### config.mk
export PLATFORM = asap7
export DESIGN_NAME = mem_access_arbiter_flat
export DESIGN_NICKNAME = d
export VERILOG_FILES = /design/src/rtl/mem_access_arbiter_pkg.sv /design/src/rtl/mem_access_arbiter_if.sv /design/src/rtl/mem_access_arbiter.sv /design/src/flat_wrapper.sv
export SDC_FILE = /design/constraint.sdc
export NUM_CORES = 1
export LEC_CHECK = 0
export ABC_CLOCK_PERIOD_IN_PS = 360
export BUFFER_PORTS_ARGS = -buffer_cell BUFx2_ASAP7_75t_R
export CAP_MARGIN = 15
export CORE_ASPECT_RATIO = 1.2
export CORE_MARGIN = 2
export CORE_UTILIZATION = 48
export CORNER = BC
export DETAILED_ROUTE_END_ITERATION = 10
export MAX_ROUTING_LAYER = M5
export PLACE_DENSITY_LB_ADDON = 0.15
export SETUP_SLACK_MARGIN = 15.0
export SLEW_MARGIN = 20
export SYNTH_ARGS = -nofsm -noshare
export SYNTH_HDL_FRONTEND = slang
export SYNTH_SLANG_ARGS = --single-unit
### constraint.sdc
# times in ps, capacitances in fF
create_clock -name clk -period 360 [get_ports clk]
set_input_delay 72 -clock clk [delete_from_list [all_inputs] [get_ports clk]]
set_output_delay 72 -clock clk [all_outputs]
set_load 1 [all_outputs]
### src/rtl/mem_access_arbiter_pkg.sv
// Shared types for the memory access arbiter: bus widths, the UART address,
// the action token and the arbiter state encoding.
package mem_access_arbiter_pkg;

  typedef logic [15:0] mem_addr_t;
  typedef logic [15:0] mem_value_t;
  typedef logic [31:0] act_token_t;

  localparam mem_addr_t  UART_ADDR     = 16'hFF00;
  localparam mem_value_t TIMEOUT_VALUE = 16'hFFFF;

  typedef enum logic [1:0] {
    ARB_IDLE = 2'd0,
    ARB_WAIT = 2'd1,
    ARB_RESP = 2'd2
  } arb_state_e;

  typedef enum logic {
    OWNER_IF   = 1'b0,
    OWNER_DATA = 1'b1
  } owner_e;

  // Tokens wrap freely; the controller only checks them for inequality.
  function automatic act_token_t next_token(input act_token_t tok);
    return tok + 32'd1;
  endfunction

endpackage

### src/rtl/mem_access_arbiter_if.sv
// Bundle of the fetch port, data port and controller port seen by the arbiter.
// The slave side is the arbiter; the master side is the pipeline plus controller.
interface mem_access_arbiter_if;
  import mem_access_arbiter_pkg::*;

  logic       if_req;
  mem_addr_t  if_addr;
  mem_value_t if_rdata;
  logic       if_ready;

  logic       d_rd;
  logic       d_wr;
  mem_addr_t  d_addr;
  mem_value_t d_wdata;
  mem_value_t d_rdata;
  logic       d_ready;

  logic       stall;

  logic       ctl_rd;
  logic       ctl_wr;
  mem_addr_t  ctl_addr;
  mem_value_t ctl_value;
  act_token_t ctl_act;
  logic       ctl_done;
  mem_value_t ctl_result;
  logic       err;

  modport slave (
    input  if_req, if_addr, d_rd, d_wr, d_addr, d_wdata, ctl_done, ctl_result,
    output if_rdata, if_ready, d_rdata, d_ready, stall,
           ctl_rd, ctl_wr, ctl_addr, ctl_value, ctl_act, err
  );

  modport master (
    output if_req, if_addr, d_rd, d_wr, d_addr, d_wdata, ctl_done, ctl_result,
    input  if_rdata, if_ready, d_rdata, d_ready, stall,
           ctl_rd, ctl_wr, ctl_addr, ctl_value, ctl_act, err
  );

endinterface

### src/rtl/mem_access_arbiter.sv
// Shares one controller request port between the fetch and data stages,
// data first, tagging each access with a fresh token and bounding its wait.
module mem_access_arbiter
  import mem_access_arbiter_pkg::*;
#(
  parameter int TIMEOUT = 1024
) (
  input  logic                 clk,
  input  logic                 rst,
  mem_access_arbiter_if.slave  bus
);

  localparam int              CNT_W    = (TIMEOUT > 2) ? $clog2(TIMEOUT) : 1;
  localparam logic [CNT_W-1:0] CNT_LAST = CNT_W'(TIMEOUT - 1);

  arb_state_e       r_state;
  arb_state_e       w_state_next;
  owner_e           r_owner;
  logic             r_ctl_rd;
  logic             r_ctl_wr;
  mem_addr_t        r_ctl_addr;
  mem_value_t       r_ctl_value;
  act_token_t       r_ctl_act;
  mem_value_t       r_if_rdata;
  mem_value_t       r_d_rdata;
  logic             r_err;
  logic [CNT_W-1:0] r_cnt;

  logic       w_d_req;
  logic       w_grant;
  logic       w_timeout;
  logic       w_finish;
  mem_value_t w_resp_value;
  logic       w_if_ready;
  logic       w_d_ready;

  assign w_d_req      = bus.d_rd | bus.d_wr;
  assign w_grant      = (r_state == ARB_IDLE) && (w_d_req || bus.if_req);
  // Done wins over a timeout landing on the same edge.
  assign w_timeout    = (r_state == ARB_WAIT) && !bus.ctl_done && (r_cnt == CNT_LAST);
  assign w_finish     = (r_state == ARB_WAIT) && (bus.ctl_done || w_timeout);
  assign w_resp_value = bus.ctl_done ? bus.ctl_result : TIMEOUT_VALUE;

  always_ff @(posedge clk) begin
    if (rst) begin
      r_state <= ARB_IDLE;
    end else begin
      r_state <= w_state_next;
    end
  end

  always_comb begin
    w_state_next = r_state;
    unique case (r_state)
      ARB_IDLE: if (w_grant)  w_state_next = ARB_WAIT;
      ARB_WAIT: if (w_finish) w_state_next = ARB_RESP;
      ARB_RESP: w_state_next = ARB_IDLE;
      default:  w_state_next = ARB_IDLE;
    endcase
  end

  always_ff @(posedge clk) begin
    if (rst) begin
      r_owner     <= OWNER_IF;
      r_ctl_rd    <= 1'b0;
      r_ctl_wr    <= 1'b0;
      r_ctl_addr  <= '0;
      r_ctl_value <= '0;
      r_ctl_act   <= '0;
      r_if_rdata  <= '0;
      r_d_rdata   <= '0;
      r_err       <= 1'b0;
      r_cnt       <= '0;
    end else if (w_grant) begin
      // A simultaneous read and write from the data stage is issued as a write.
      r_owner     <= w_d_req ? OWNER_DATA : OWNER_IF;
      r_ctl_wr    <= bus.d_wr;
      r_ctl_rd    <= ~bus.d_wr;
      r_ctl_addr  <= w_d_req ? bus.d_addr : bus.if_addr;
      r_ctl_value <= w_d_req ? bus.d_wdata : '0;
      r_ctl_act   <= next_token(r_ctl_act);
      r_cnt       <= '0;
    end else if (w_finish) begin
      r_ctl_rd <= 1'b0;
      r_ctl_wr <= 1'b0;
      if (r_owner == OWNER_IF) begin
        r_if_rdata <= w_resp_value;
      end else begin
        r_d_rdata <= w_resp_value;
      end
      if (!bus.ctl_done) begin
        r_err <= 1'b1;
      end
    end else if (r_state == ARB_WAIT) begin
      r_cnt <= r_cnt + 1'b1;
    end
  end

  assign w_if_ready = (r_state == ARB_RESP) && (r_owner == OWNER_IF);
  assign w_d_ready  = (r_state == ARB_RESP) && (r_owner == OWNER_DATA);

  assign bus.if_ready  = w_if_ready;
  assign bus.d_ready   = w_d_ready;
  assign bus.if_rdata  = r_if_rdata;
  assign bus.d_rdata   = r_d_rdata;
  assign bus.stall     = (bus.if_req & ~w_if_ready) | (w_d_req & ~w_d_ready);
  assign bus.ctl_rd    = r_ctl_rd;
  assign bus.ctl_wr    = r_ctl_wr;
  assign bus.ctl_addr  = r_ctl_addr;
  assign bus.ctl_value = r_ctl_value;
  assign bus.ctl_act   = r_ctl_act;
  assign bus.err       = r_err;

endmodule

### src/flat_wrapper.sv
// flat-port wrapper written by rule: the top's interface ports become plain ports
module mem_access_arbiter_flat import mem_access_arbiter_pkg::*;
#(
  parameter int TIMEOUT = 1024
)
  (clk, rst, bus_if_req, bus_if_addr, bus_d_rd, bus_d_wr, bus_d_addr, bus_d_wdata, bus_ctl_done, bus_ctl_result, bus_if_rdata, bus_if_ready, bus_d_rdata, bus_d_ready, bus_stall, bus_ctl_rd, bus_ctl_wr, bus_ctl_addr, bus_ctl_value, bus_ctl_act, bus_err);
  mem_access_arbiter_if bus_i ();
  input  logic clk;
  input  logic rst;
  input wire logic [$bits(bus_i.if_req)-1:0] bus_if_req;
  input wire logic [$bits(bus_i.if_addr)-1:0] bus_if_addr;
  input wire logic [$bits(bus_i.d_rd)-1:0] bus_d_rd;
  input wire logic [$bits(bus_i.d_wr)-1:0] bus_d_wr;
  input wire logic [$bits(bus_i.d_addr)-1:0] bus_d_addr;
  input wire logic [$bits(bus_i.d_wdata)-1:0] bus_d_wdata;
  input wire logic [$bits(bus_i.ctl_done)-1:0] bus_ctl_done;
  input wire logic [$bits(bus_i.ctl_result)-1:0] bus_ctl_result;
  output wire logic [$bits(bus_i.if_rdata)-1:0] bus_if_rdata;
  output wire logic [$bits(bus_i.if_ready)-1:0] bus_if_ready;
  output wire logic [$bits(bus_i.d_rdata)-1:0] bus_d_rdata;
  output wire logic [$bits(bus_i.d_ready)-1:0] bus_d_ready;
  output wire logic [$bits(bus_i.stall)-1:0] bus_stall;
  output wire logic [$bits(bus_i.ctl_rd)-1:0] bus_ctl_rd;
  output wire logic [$bits(bus_i.ctl_wr)-1:0] bus_ctl_wr;
  output wire logic [$bits(bus_i.ctl_addr)-1:0] bus_ctl_addr;
  output wire logic [$bits(bus_i.ctl_value)-1:0] bus_ctl_value;
  output wire logic [$bits(bus_i.ctl_act)-1:0] bus_ctl_act;
  output wire logic [$bits(bus_i.err)-1:0] bus_err;
  assign bus_i.if_req = bus_if_req;
  assign bus_i.if_addr = bus_if_addr;
  assign bus_i.d_rd = bus_d_rd;
  assign bus_i.d_wr = bus_d_wr;
  assign bus_i.d_addr = bus_d_addr;
  assign bus_i.d_wdata = bus_d_wdata;
  assign bus_i.ctl_done = bus_ctl_done;
  assign bus_i.ctl_result = bus_ctl_result;
  assign bus_if_rdata = bus_i.if_rdata;
  assign bus_if_ready = bus_i.if_ready;
  assign bus_d_rdata = bus_i.d_rdata;
  assign bus_d_ready = bus_i.d_ready;
  assign bus_stall = bus_i.stall;
  assign bus_ctl_rd = bus_i.ctl_rd;
  assign bus_ctl_wr = bus_i.ctl_wr;
  assign bus_ctl_addr = bus_i.ctl_addr;
  assign bus_ctl_value = bus_i.ctl_value;
  assign bus_ctl_act = bus_i.ctl_act;
  assign bus_err = bus_i.err;
  mem_access_arbiter #(.TIMEOUT(TIMEOUT)) u_core (.clk(clk), .rst(rst), .bus(bus_i));
endmodule
# Word-level counts from Yosys, hierarchy flattened
# Cells that the tools add are included.
# Widths: inputs -> output; s select.
[totals]
reg_bits = 112
latchBits = 0
mem_bits_rw = 0
mem_bits_ro = 0
input_bits = 70
output_inout_bits = 102
wordCells = 56
memories = 0
[op_classes]
add_sub_neg = 2
mul = 0
div_mod_pow = 0
order_cmp = 0
eq_ne = 5
shifts = 0
muxes = 10
bitwise_logic = 11
n_reduce_logical = 17
[op_table]
columns = ["op", "n"]
rows = [
  ["$mux 16", 3],
  ["$add 32x1->32 const B", 1],
  ["$add 10x1->10 const B", 1],
  ["$eq 10x10->1 const B", 1],
  ["$reduce_and 3->1", 3],
  ["$not 1->1", 7],
  ["$logic_and 1x1->1", 6],
  ["$mux 1", 4],
  ["$mux 2", 2],
  ["$ne 2x1->1 const B", 2],
  ["$pmux 2 s2", 1],
  ["$reduce_and 2->1", 2],
  ["$and 1x1->1", 2],
  ["$eq 2x1->1 const B", 1],
  ["$eq 2x2->1 const B", 1],
  ["$logic_not 2->1", 1],
  ["$logic_or 1x1->1", 2],
  ["$or 1x1->1", 2],
  ["$reduce_bool 2->1", 1],
  ["$reduce_or 2->1", 1],
  ["$logic_not 1->1", 1],
]

# Logic depth before layout (Yosys ltp)
# Gate-level depths: netlist (run 1).
[depth]
depth_word = 7
ltp_mapped = 6
ltp_nobuf = 5

# Worst setup path after synthesis (run 1)
# Ideal clock, no wire load.
[synth_timing]
kind = "input to register"
from = "in bus_if_req"
to = "reg u_core.r_ctl_act[20] (netlist: u_core.bus.ctl_act[20])"
setup_ps = 15.0
arrival_ps = 213.6
t_required_ps = 345.0
slack_ps = 131.3
cell_stages = 6
path_buffers = 1
path_cell_list = "NOR3x1 -> OR4x2 -> BUFx4f -> OR5x1 -> XNOR2x2 -> AND2x2"
[synth_between]
elab_chain_len = 2
[synth_lines]
columns = ["element", "line_no", "text"]
rows = [
  ["from (decl)", "flat_wrapper.sv:10", "input wire logic [$bits(bus_i.if_req)-1:0] bus_if_req;"],
  ["$logic_or 1x1->1", "mem_access_arbiter.sv:38", "assign w_grant = (r_state == ARB_IDLE) && (w_d_req || bus.if_req);"],
  ["$logic_and 1x1->1", "mem_access_arbiter.sv:38", ""],
  ["to (signal assigned)", "mem_access_arbiter.sv:81", "r_ctl_act <= next_token(r_ctl_act);"],
  ["to (decl)", "mem_access_arbiter.sv:23", "act_token_t r_ctl_act;"],
]
# No other way between the ends.
# A chain may end at the register's enable or synchronous reset.

# Worst setup path after layout (run 1)
[layout_timing]
from = "reg u_core.r_owner"
to = "out bus_stall"
[layout_between]
elab_chain_len = 5
word_cells_on_any_way = 8
cone_classes = "bitwise: 6; reduce/logical: 2"
[layout_lines]
columns = ["element", "line_no", "text"]
rows = [
  ["from (decl)", "mem_access_arbiter.sv:18", "owner_e r_owner;"],
  ["from (signal assigned)", "mem_access_arbiter.sv:76", "r_owner <= w_d_req ? OWNER_DATA : OWNER_IF;"],
  ["$not 1->1 (no line)", "--", ""],
  ["$logic_and 1x1->1", "mem_access_arbiter.sv:99", "assign w_if_ready = (r_state == ARB_RESP) && (r_owner == OWNER_IF);"],
  ["$not 1->1", "mem_access_arbiter.sv:106", "assign bus.stall = (bus.if_req & ~w_if_ready) | (w_d_req & ~w_d_ready);"],
  ["$and 1x1->1", "mem_access_arbiter.sv:106", ""],
  ["$or 1x1->1 (*)", "mem_access_arbiter.sv:106", ""],
  ["to (decl)", "flat_wrapper.sv:22", "output wire logic [$bits(bus_i.stall)-1:0] bus_stall;"],
]
# Every way passes the cells marked *; elsewhere a longest branch is shown, timed or not.

==> results of run 1 <==
-- stage by stage --
| stage | setup slack, ps | power, mW |
|---|---|---|
| 6_report | 110.4 | 0.9609 |
| 5_1_grt | 103.4 | 0.9902 |
| 4_1_cts | 109.6 | 0.9687 |
| 3_5_place_dp | 88.86 | 0.6910 |
| 3_3_place_gp | 89.64 | 0.6895 |
| 2_1_floorplan | 131.3 | 0.6382 |
-- kinds of logic (layout without fill, tap and decap cells) --
logic type | count (synthesis) | after routing
buf+inv | 164 | 319
xor+xnor | 16 | 16
flops | 112 | 112
compound gates | 112 | 112
simple gates | 164 | 164
-- registers in the layout, indices dropped and copies added (netlist names) --
name	flops
u_core.bus.ctl_addr	16
u_core.r_owner	1
u_core.r_cnt	10
u_core.bus.err	1
u_core.r_state	2
u_core.bus.ctl_value	16
u_core.bus.ctl_act	32
u_core.bus.d_rdata	16
u_core.bus.ctl_rd	1
u_core.bus.if_rdata	16
u_core.bus.ctl_wr	1
-- where the power goes --
| group | switching (mW) | total (mW) | internal, mW |
|---|---|---|---|
| sequential | 0.0172 | 0.520 | 0.503 |
| clock | 0.156 | 0.290 | 0.134 |
| combinational | 0.0766 | 0.150 | 0.0738 |
| total | 0.250 | 0.961 | 0.711 |
-- worst max-delay path by stage --
stage | start | endpoint | slack (ps) | cells after the start
2_1_floorplan | bus_if_req | u_core.bus.ctl_act[20]$_SDFFE_PP0P_ | 131 | 6
3_3_place_gp | bus_d_wr | u_core.bus.ctl_act[27]$_SDFFE_PP0P_ | 90 | 6
3_5_place_dp | bus_d_wr | u_core.bus.ctl_act[29]$_SDFFE_PP0P_ | 89 | 6
4_1_cts | u_core.r_owner$_SDFFE_PP0P_ | bus_stall | 110 | 4
5_1_grt | u_core.r_owner$_SDFFE_PP0P_ | bus_stall | 103 | 4
6_report | u_core.r_owner$_SDFFE_PP0P_ | bus_stall | 110 | 4
-- cell usage in the layout, fill, tap and decap left out, drive strengths merged, types with 17 or more instances in the layout --
cell,count
OAI21,17
AO21,19
AND2,37
NAND2,25
AND3,28
DFFHQN,112
OA211,17
AOI221,32
INV,131
OR3,32
BUF,188
AO32,17
-- worst reg2reg max path: cells and delay by family, from the launching register on --
kind | cells | stage delay [ps]
simple gates | 4 | 163
flops | 1 | 52
compound gates | 1 | 9
-- area by class of cell --
class                   count  area (µm²)  share of cell area (%)
multi-input cells         292       32.89                   37.03
inverters                 129       5.642                   6.352
repair buffers            174       12.73                   14.33
clock buffers              14       1.852                   2.084
clock inverters             2      0.2041                  0.2298
flip-flops and latches    112       32.66                   36.76
well taps                  98       2.858                   3.217
-- per-layer routing --
metal	GRT usage (%)	wire [µm]
M5	3.215	104
M7	-	0
M4	3.340	167
M2	16.04	659
M6	-	0
M3	13.94	745
==> impl_metrics.csv, run 1 <==
group,metric,value,unit
yosys,yosysSeqAreaShare,44.19,%
floorplan,core,148.6,µm²
route,drtIter0Drc,145,
clock_network,clk_latency,51,ps
timing,finalCritPeriodShare,69.34,%
route,ant_nets,0,
setup_path,r2r-end,"u_core.bus.ctl_act[27]$_SDFFE_PP0P_",
layout,fin_util,59.78,%
setup_path,cp_max_fo,5,
layout,drive_gt1_share,38.31,%
yosys,syn_nets,638,
floorplan,die_w,15.33,µm
grt,grt_overflow,0,
place,gp_congestion,0.6220,
place,port_buffers,171,
yosys,synth_top_cell_by_area,"DFFHQNx1",
timing,relSlewSlack,62.47,%
setup_path,crit_path_end_kind,"primary output",
yosys,synthXorXnorAreaFrac,3.512,%
place,placed_area,86.78,µm²
yosys,netlist_top_cells_count,"INVx1, DFFHQNx1, AND2x2",
setup_path,critical_path_class,"register to primary output",
yosys,syn_area,73.91,µm²
setup_path,reg2reg_setup_slack,124,ps
floorplan,rows,49,
layout,fill_cells,826,
setup_path,cp-start-kind,"register",
clock_network,root_buffer,"BUFx4",
route,avgViaCountPerCell,6.514,
setup_path,r2r_cells,5,
route,drcViolationCount,0,
yosys,synth_area_leaders,"DFFHQNx1, AOI221x1, INVx1",
setup_path,arrival,178,ps
clock_network,cts_resized,0,
route,vias,5348,
clock_network,cts.sinks,112,
timing,finalMaxSlewViolations,0,
setup_path,crit_slowest_cell,"DFFHQNx1",
layout,fin_nets,788,
layout,antennaDiodeCount,0,
yosys,syn_inst,568,
min_path,hold_start,"bus_d_wdata[9]",
layout,syn2layout_area_growth,20.20,%
floorplan,io_pins,172,
min_path,holdCritPathClass,"input pin to register",
yosys,synth_warnings,1,
yosys,synth-compound-area-share,20.85,%
power_and_ir_drop,p_per_area,10820,nW/µm²
timing,hold_viol,0,
run,max_cap_viol_count,0,
timing,fin_crit,249.6,ps
timing,rsz0062_at_grt,"false",
place,place_hpwl,1288,µm
clock_network,h-tree-depth,3,
setup_path,required,288,ps
setup_path,crit_chain,"INVx1, AND3x1, OAI22x1, BUFx2",
clock_network,clk_pin_slew,23,ps
yosys,synthArstFlopShare,0,%
yosys,synth_top_area_share,44.19,%
yosys,ys_ff_latch,112,
timing,setup_tns,0,ps
clock_network,cts.path.max_buffers,2,
floorplan,die_h,17.59,µm
clock_network,postCtsSetupBuffers,0,
timing,setup_viol,0,
route,wl,1677,µm
status,outcome,"finished, final reports clean",
yosys,synthDistinctLibCells,30,
grt,grt.total_usage,9.685,%
yosys,synth-adder-area-share,0,%
yosys,synth-main-ff-cell,"DFFHQNx1",
yosys,yosysMostFrequentCell,"INVx1",
grt,grt_pass1_vias,5255,
clock_network,cts_buffers,9,
timing,worst_slew_pin_slew,120.1,ps
grt,grt_max_degree,49,
power_and_ir_drop,power.leakage,51.33,nW
timing,fmax,4.006,GHz
route,wire_per_inst,2.043,µm
setup_path,worstReg2RegStart,"u_core.r_state[1]$_SDFFE_PP0P_",
clock_network,cts_hold_buf,0,
setup_path,path_buf_inv,2,
yosys,synth_comb_area_leader,"compound AO/OA/AOI/OAI gates",
min_path,min_path_cells,2,
layout,final_cells,821,
setup_path,cpPeakStageDelay,50,ps
clock_network,cts_tree,"built",
yosys,yosys.area_share.simple,20.14,%
route,first_pass_iters,4,
setup_path,crit_family,"flip-flops",
floorplan,initial_core_util,49.74,%
timing,hold_ws,32.39,ps
timing,skew,4.602,ps
power_and_ir_drop,vdd_drop_max,0.005888,V
yosys,syn_avg_cell_area,0.1301,µm²
place,dp.cells,805,
layout,postLayoutCellArea,88.84,µm²
floorplan,die_area,269.6,µm²
min_path,hold_path_end,"u_core.bus.ctl_value[9]$_SDFFE_PP0P_",
grt,grt_pass1_wl,2588,µm
Note: power is estimated with default switching activity, not from simulation.
==> inputs of run 2 (changes only) <==
--- a/config.mk
+++ b/config.mk
@@ -5,7 +5,7 @@
 export SDC_FILE = /design/constraint.sdc
 export NUM_CORES = 1
 export LEC_CHECK = 0
-export ABC_CLOCK_PERIOD_IN_PS = 360
+export ABC_CLOCK_PERIOD_IN_PS = 220
 export BUFFER_PORTS_ARGS = -buffer_cell BUFx2_ASAP7_75t_R
 export CAP_MARGIN = 15
 export CORE_ASPECT_RATIO = 1.2
==> constraint.sdc (replaced) <==
# times in ps, capacitances in fF
create_clock -name clk -period 220 [get_ports clk]
set_input_delay 44 -clock clk [delete_from_list [all_inputs] [get_ports clk]]
set_output_delay 44 -clock clk [all_outputs]
set_load 1 [all_outputs]
==> run 2 against run 1 <==
Combinational power is 83% higher. Routed wire length is 4.8% higher. Via count is 4.8% higher. Total power grew 62%. Worst setup slack got worse by 98 ps. Clock power increased by 50%. Sequential share of layout area decreased by 2.1 points. Global-route usage increased by 0.36 points. Design area grew 6.2%. Count of clock-buffer cells in the layout decreased by 5. Non-clock buffer count rose by 59. Critical path type is now register to register. Largest power group unchanged. Highest routed layer unchanged.
==> impl_metrics.csv, run 2 (synthesized netlist as in run 1, its figures left out) <==
group,metric,value,unit
layout,fin_nets,848,
route,drcViolationCount,0,
grt,grtUsagem4,2.941,%
power_and_ir_drop,intPower,1.097,mW
route,wl_m2,687,µm
clock_network,cts.sinks,112,
power_and_ir_drop,vdd_drop_max,0.006920,V
status,outcome,"finished, final reports clean",
timing,setup_tns,0,ps
clock_network,cts_tree,"built",
timing,relSlewSlack,73.21,%
floorplan,die_h,17.59,µm
layout,largest_reg_flops,32,
timing,setup_viol,0,
setup_path,crit_path_end_kind,"register",
route,avgViaCountPerCell,6.363,
timing,fin_crit,207.7,ps
timing,hold_viol,0,
setup_path,cp_max_fo,7,
route,wire_per_inst,1.995,µm
timing,rsz0062_at_grt,"true",
min_path,holdCritPathClass,"input pin to register",
floorplan,die_area,269.6,µm²
route,vias,5606,
power_and_ir_drop,power.leakage,58.49,nW
floorplan,io_pins,172,
layout,drive_gt1_share,43.81,%
setup_path,crit_slowest_cell,"DFFHQNx1",
route,ant_nets,0,
layout,layout_commonest_cell,"BUFx2",
grt,use_m2,16.48,%
power_and_ir_drop,clkPwrFrac,27.9,%
floorplan,die_w,15.33,µm
place,place_hpwl,1355,µm
timing,fmax,4.814,GHz
grt,grt_pass1_vias,5466,
timing,finalCritPeriodShare,94.42,%
grt,grt_max_degree,39,
grt,grtUsagem3,14.83,%
run,max_cap_viol_count,0,
clock_network,cts_buffers,9,
clock_network,clk_latency,53,ps
clock_network,root_buffer,"BUFx4",
route,first_pass_iters,4,
setup_path,crit_chain,"BUFx3, NAND2x1, OR4x2, BUFx6f, BUFx2, OR3x1, XNOR2x2, AND2x2",
power_and_ir_drop,seq_power_share,54.5,%
floorplan,initial_core_util,49.74,%
grt,grt.total_usage,10.05,%
place,gp_congestion,0.6284,
setup_path,arrival,251,ps
floorplan,rows,49,
clock_network,h-tree-depth,3,
power_and_ir_drop,p_per_area,16520,nW/µm²
grt,grt_pass1_wl,2710,µm
timing,finalMaxSlewViolations,0,
layout,final_cell_mix,"BUFx2, INVx1, DFFHQNx1",
clock_network,clk_pin_slew,28,ps
layout,fill_cells,820,
setup_path,cp-start-kind,"register",
floorplan,core,148.6,µm²
power_and_ir_drop,p_comb_share,17.6,%
route,wl,1758,µm
power_and_ir_drop,switching_share,29.61,%
timing,skew,4.658,ps
place,dpl_worst_slack,0.5657,ps
layout,final_cells,881,
setup_path,cpPeakStageDelay,43,ps
place,dp.cells,839,
setup_path,required,264,ps
grt,grt_overflow,0,
route,wl_m3,799,µm
timing,worst_slack,12.28,ps
clock_network,cts.path.max_buffers,2,
setup_path,critical_path_class,"register to register",
layout,antennaDiodeCount,0,
route,drtIter0Drc,161,
route,dr_wl_m4,155,µm
timing,worst_slew_pin_slew,85.72,ps
place,port_buffers,171,
layout,syn2layout_area_growth,27.66,%
grt,grt.busiest_layer,"M2",
power_and_ir_drop,p_switching,461.5,µW
[run 2: cell types whose count changed in the layout (fill, tap and decap cells not counted), moves of 3 or more]
cell,delta
INVx8,+3
BUFx3,+37
BUFx6f,+7
BUFx2,+13
[run 2: metal layers]
layer  vias up  share of wire [%]
M7           -                  0
M6           0                  0
M5           0                6.5
M4          98                8.8
M3         275                 45
M2        2931                 39
M1        2302                  -
[run 2: final timing paths]
check / slack, ps / to / from / cells past startpoint
setup / recovery: 12 / u_core.bus.ctl_act[10]$_SDFFE_PP0P_ / u_core.r_state[1]$_SDFFE_PP0P_ / 8
hold / removal: 2 / u_core.bus.ctl_value[13]$_SDFFE_PP0P_ / bus_d_wdata[13] / 2
hold reg to reg: 39 / u_core.r_cnt[0]$_SDFFE_PP0P_ / u_core.r_cnt[0]$_SDFFE_PP0P_ / 1
setup reg to reg: 12 / u_core.bus.ctl_act[10]$_SDFFE_PP0P_ / u_core.r_state[1]$_SDFFE_PP0P_ / 8
[run 2: worst max-delay path: cells and delay by family (launching register included)]
family	cells	cell delay (ps)
xor+xnor	1	20
simple gates	4	84
buf+inv	3	51
flops	1	43
[run 2: power groups by stage]
stage	Sequential, mW	Combinational (mW)	Clock, mW
2_1_floorplan	0.879	0.165	0
5_1_grt	0.852	0.289	0.463
6_report	0.850	0.274	0.435
4_1_cts	0.849	0.272	0.442
3_5_place_dp	0.881	0.265	0
3_3_place_gp	0.880	0.263	0
[run 2: repair_timing]
item,CTS,global route
cloned,1,0
gates resized for setup,5,4
hold buffers,4,11
endpoints found under the hold margin,4,11
setup buffers,5,5
pin swaps,2,14
endpoints found under the setup margin,7,18
[run 2: through the flow]
step / power (mW) / area, µm² / hold WS [ps] / util, %
global placement: 1.143 / 90.12 / 38.22 / 60.65
finish: 1.559 / 94.35 / 1.724 / 63.49
floorplan: 1.044 / 73.95 / 37.01 / -
CTS: 1.564 / 93.02 / 0.2068 / 62.60
global route: 1.604 / 94.35 / 0.6292 / 63.49
detailed placement: 1.146 / 90.12 / 38.82 / 60.65
[run 2: area by class of cell]
class | count | area [µm²] | share of cell area, %
multi-input cells | 293 | 33.24 | 35.23
repair buffers | 233 | 18.08 | 19.16
clock inverters | 7 | 0.8748 | 0.9272
well taps | 98 | 2.858 | 3.029
flip-flops and latches | 112 | 32.69 | 34.65
clock buffers | 9 | 0.9185 | 0.9736
inverters | 129 | 5.686 | 6.027
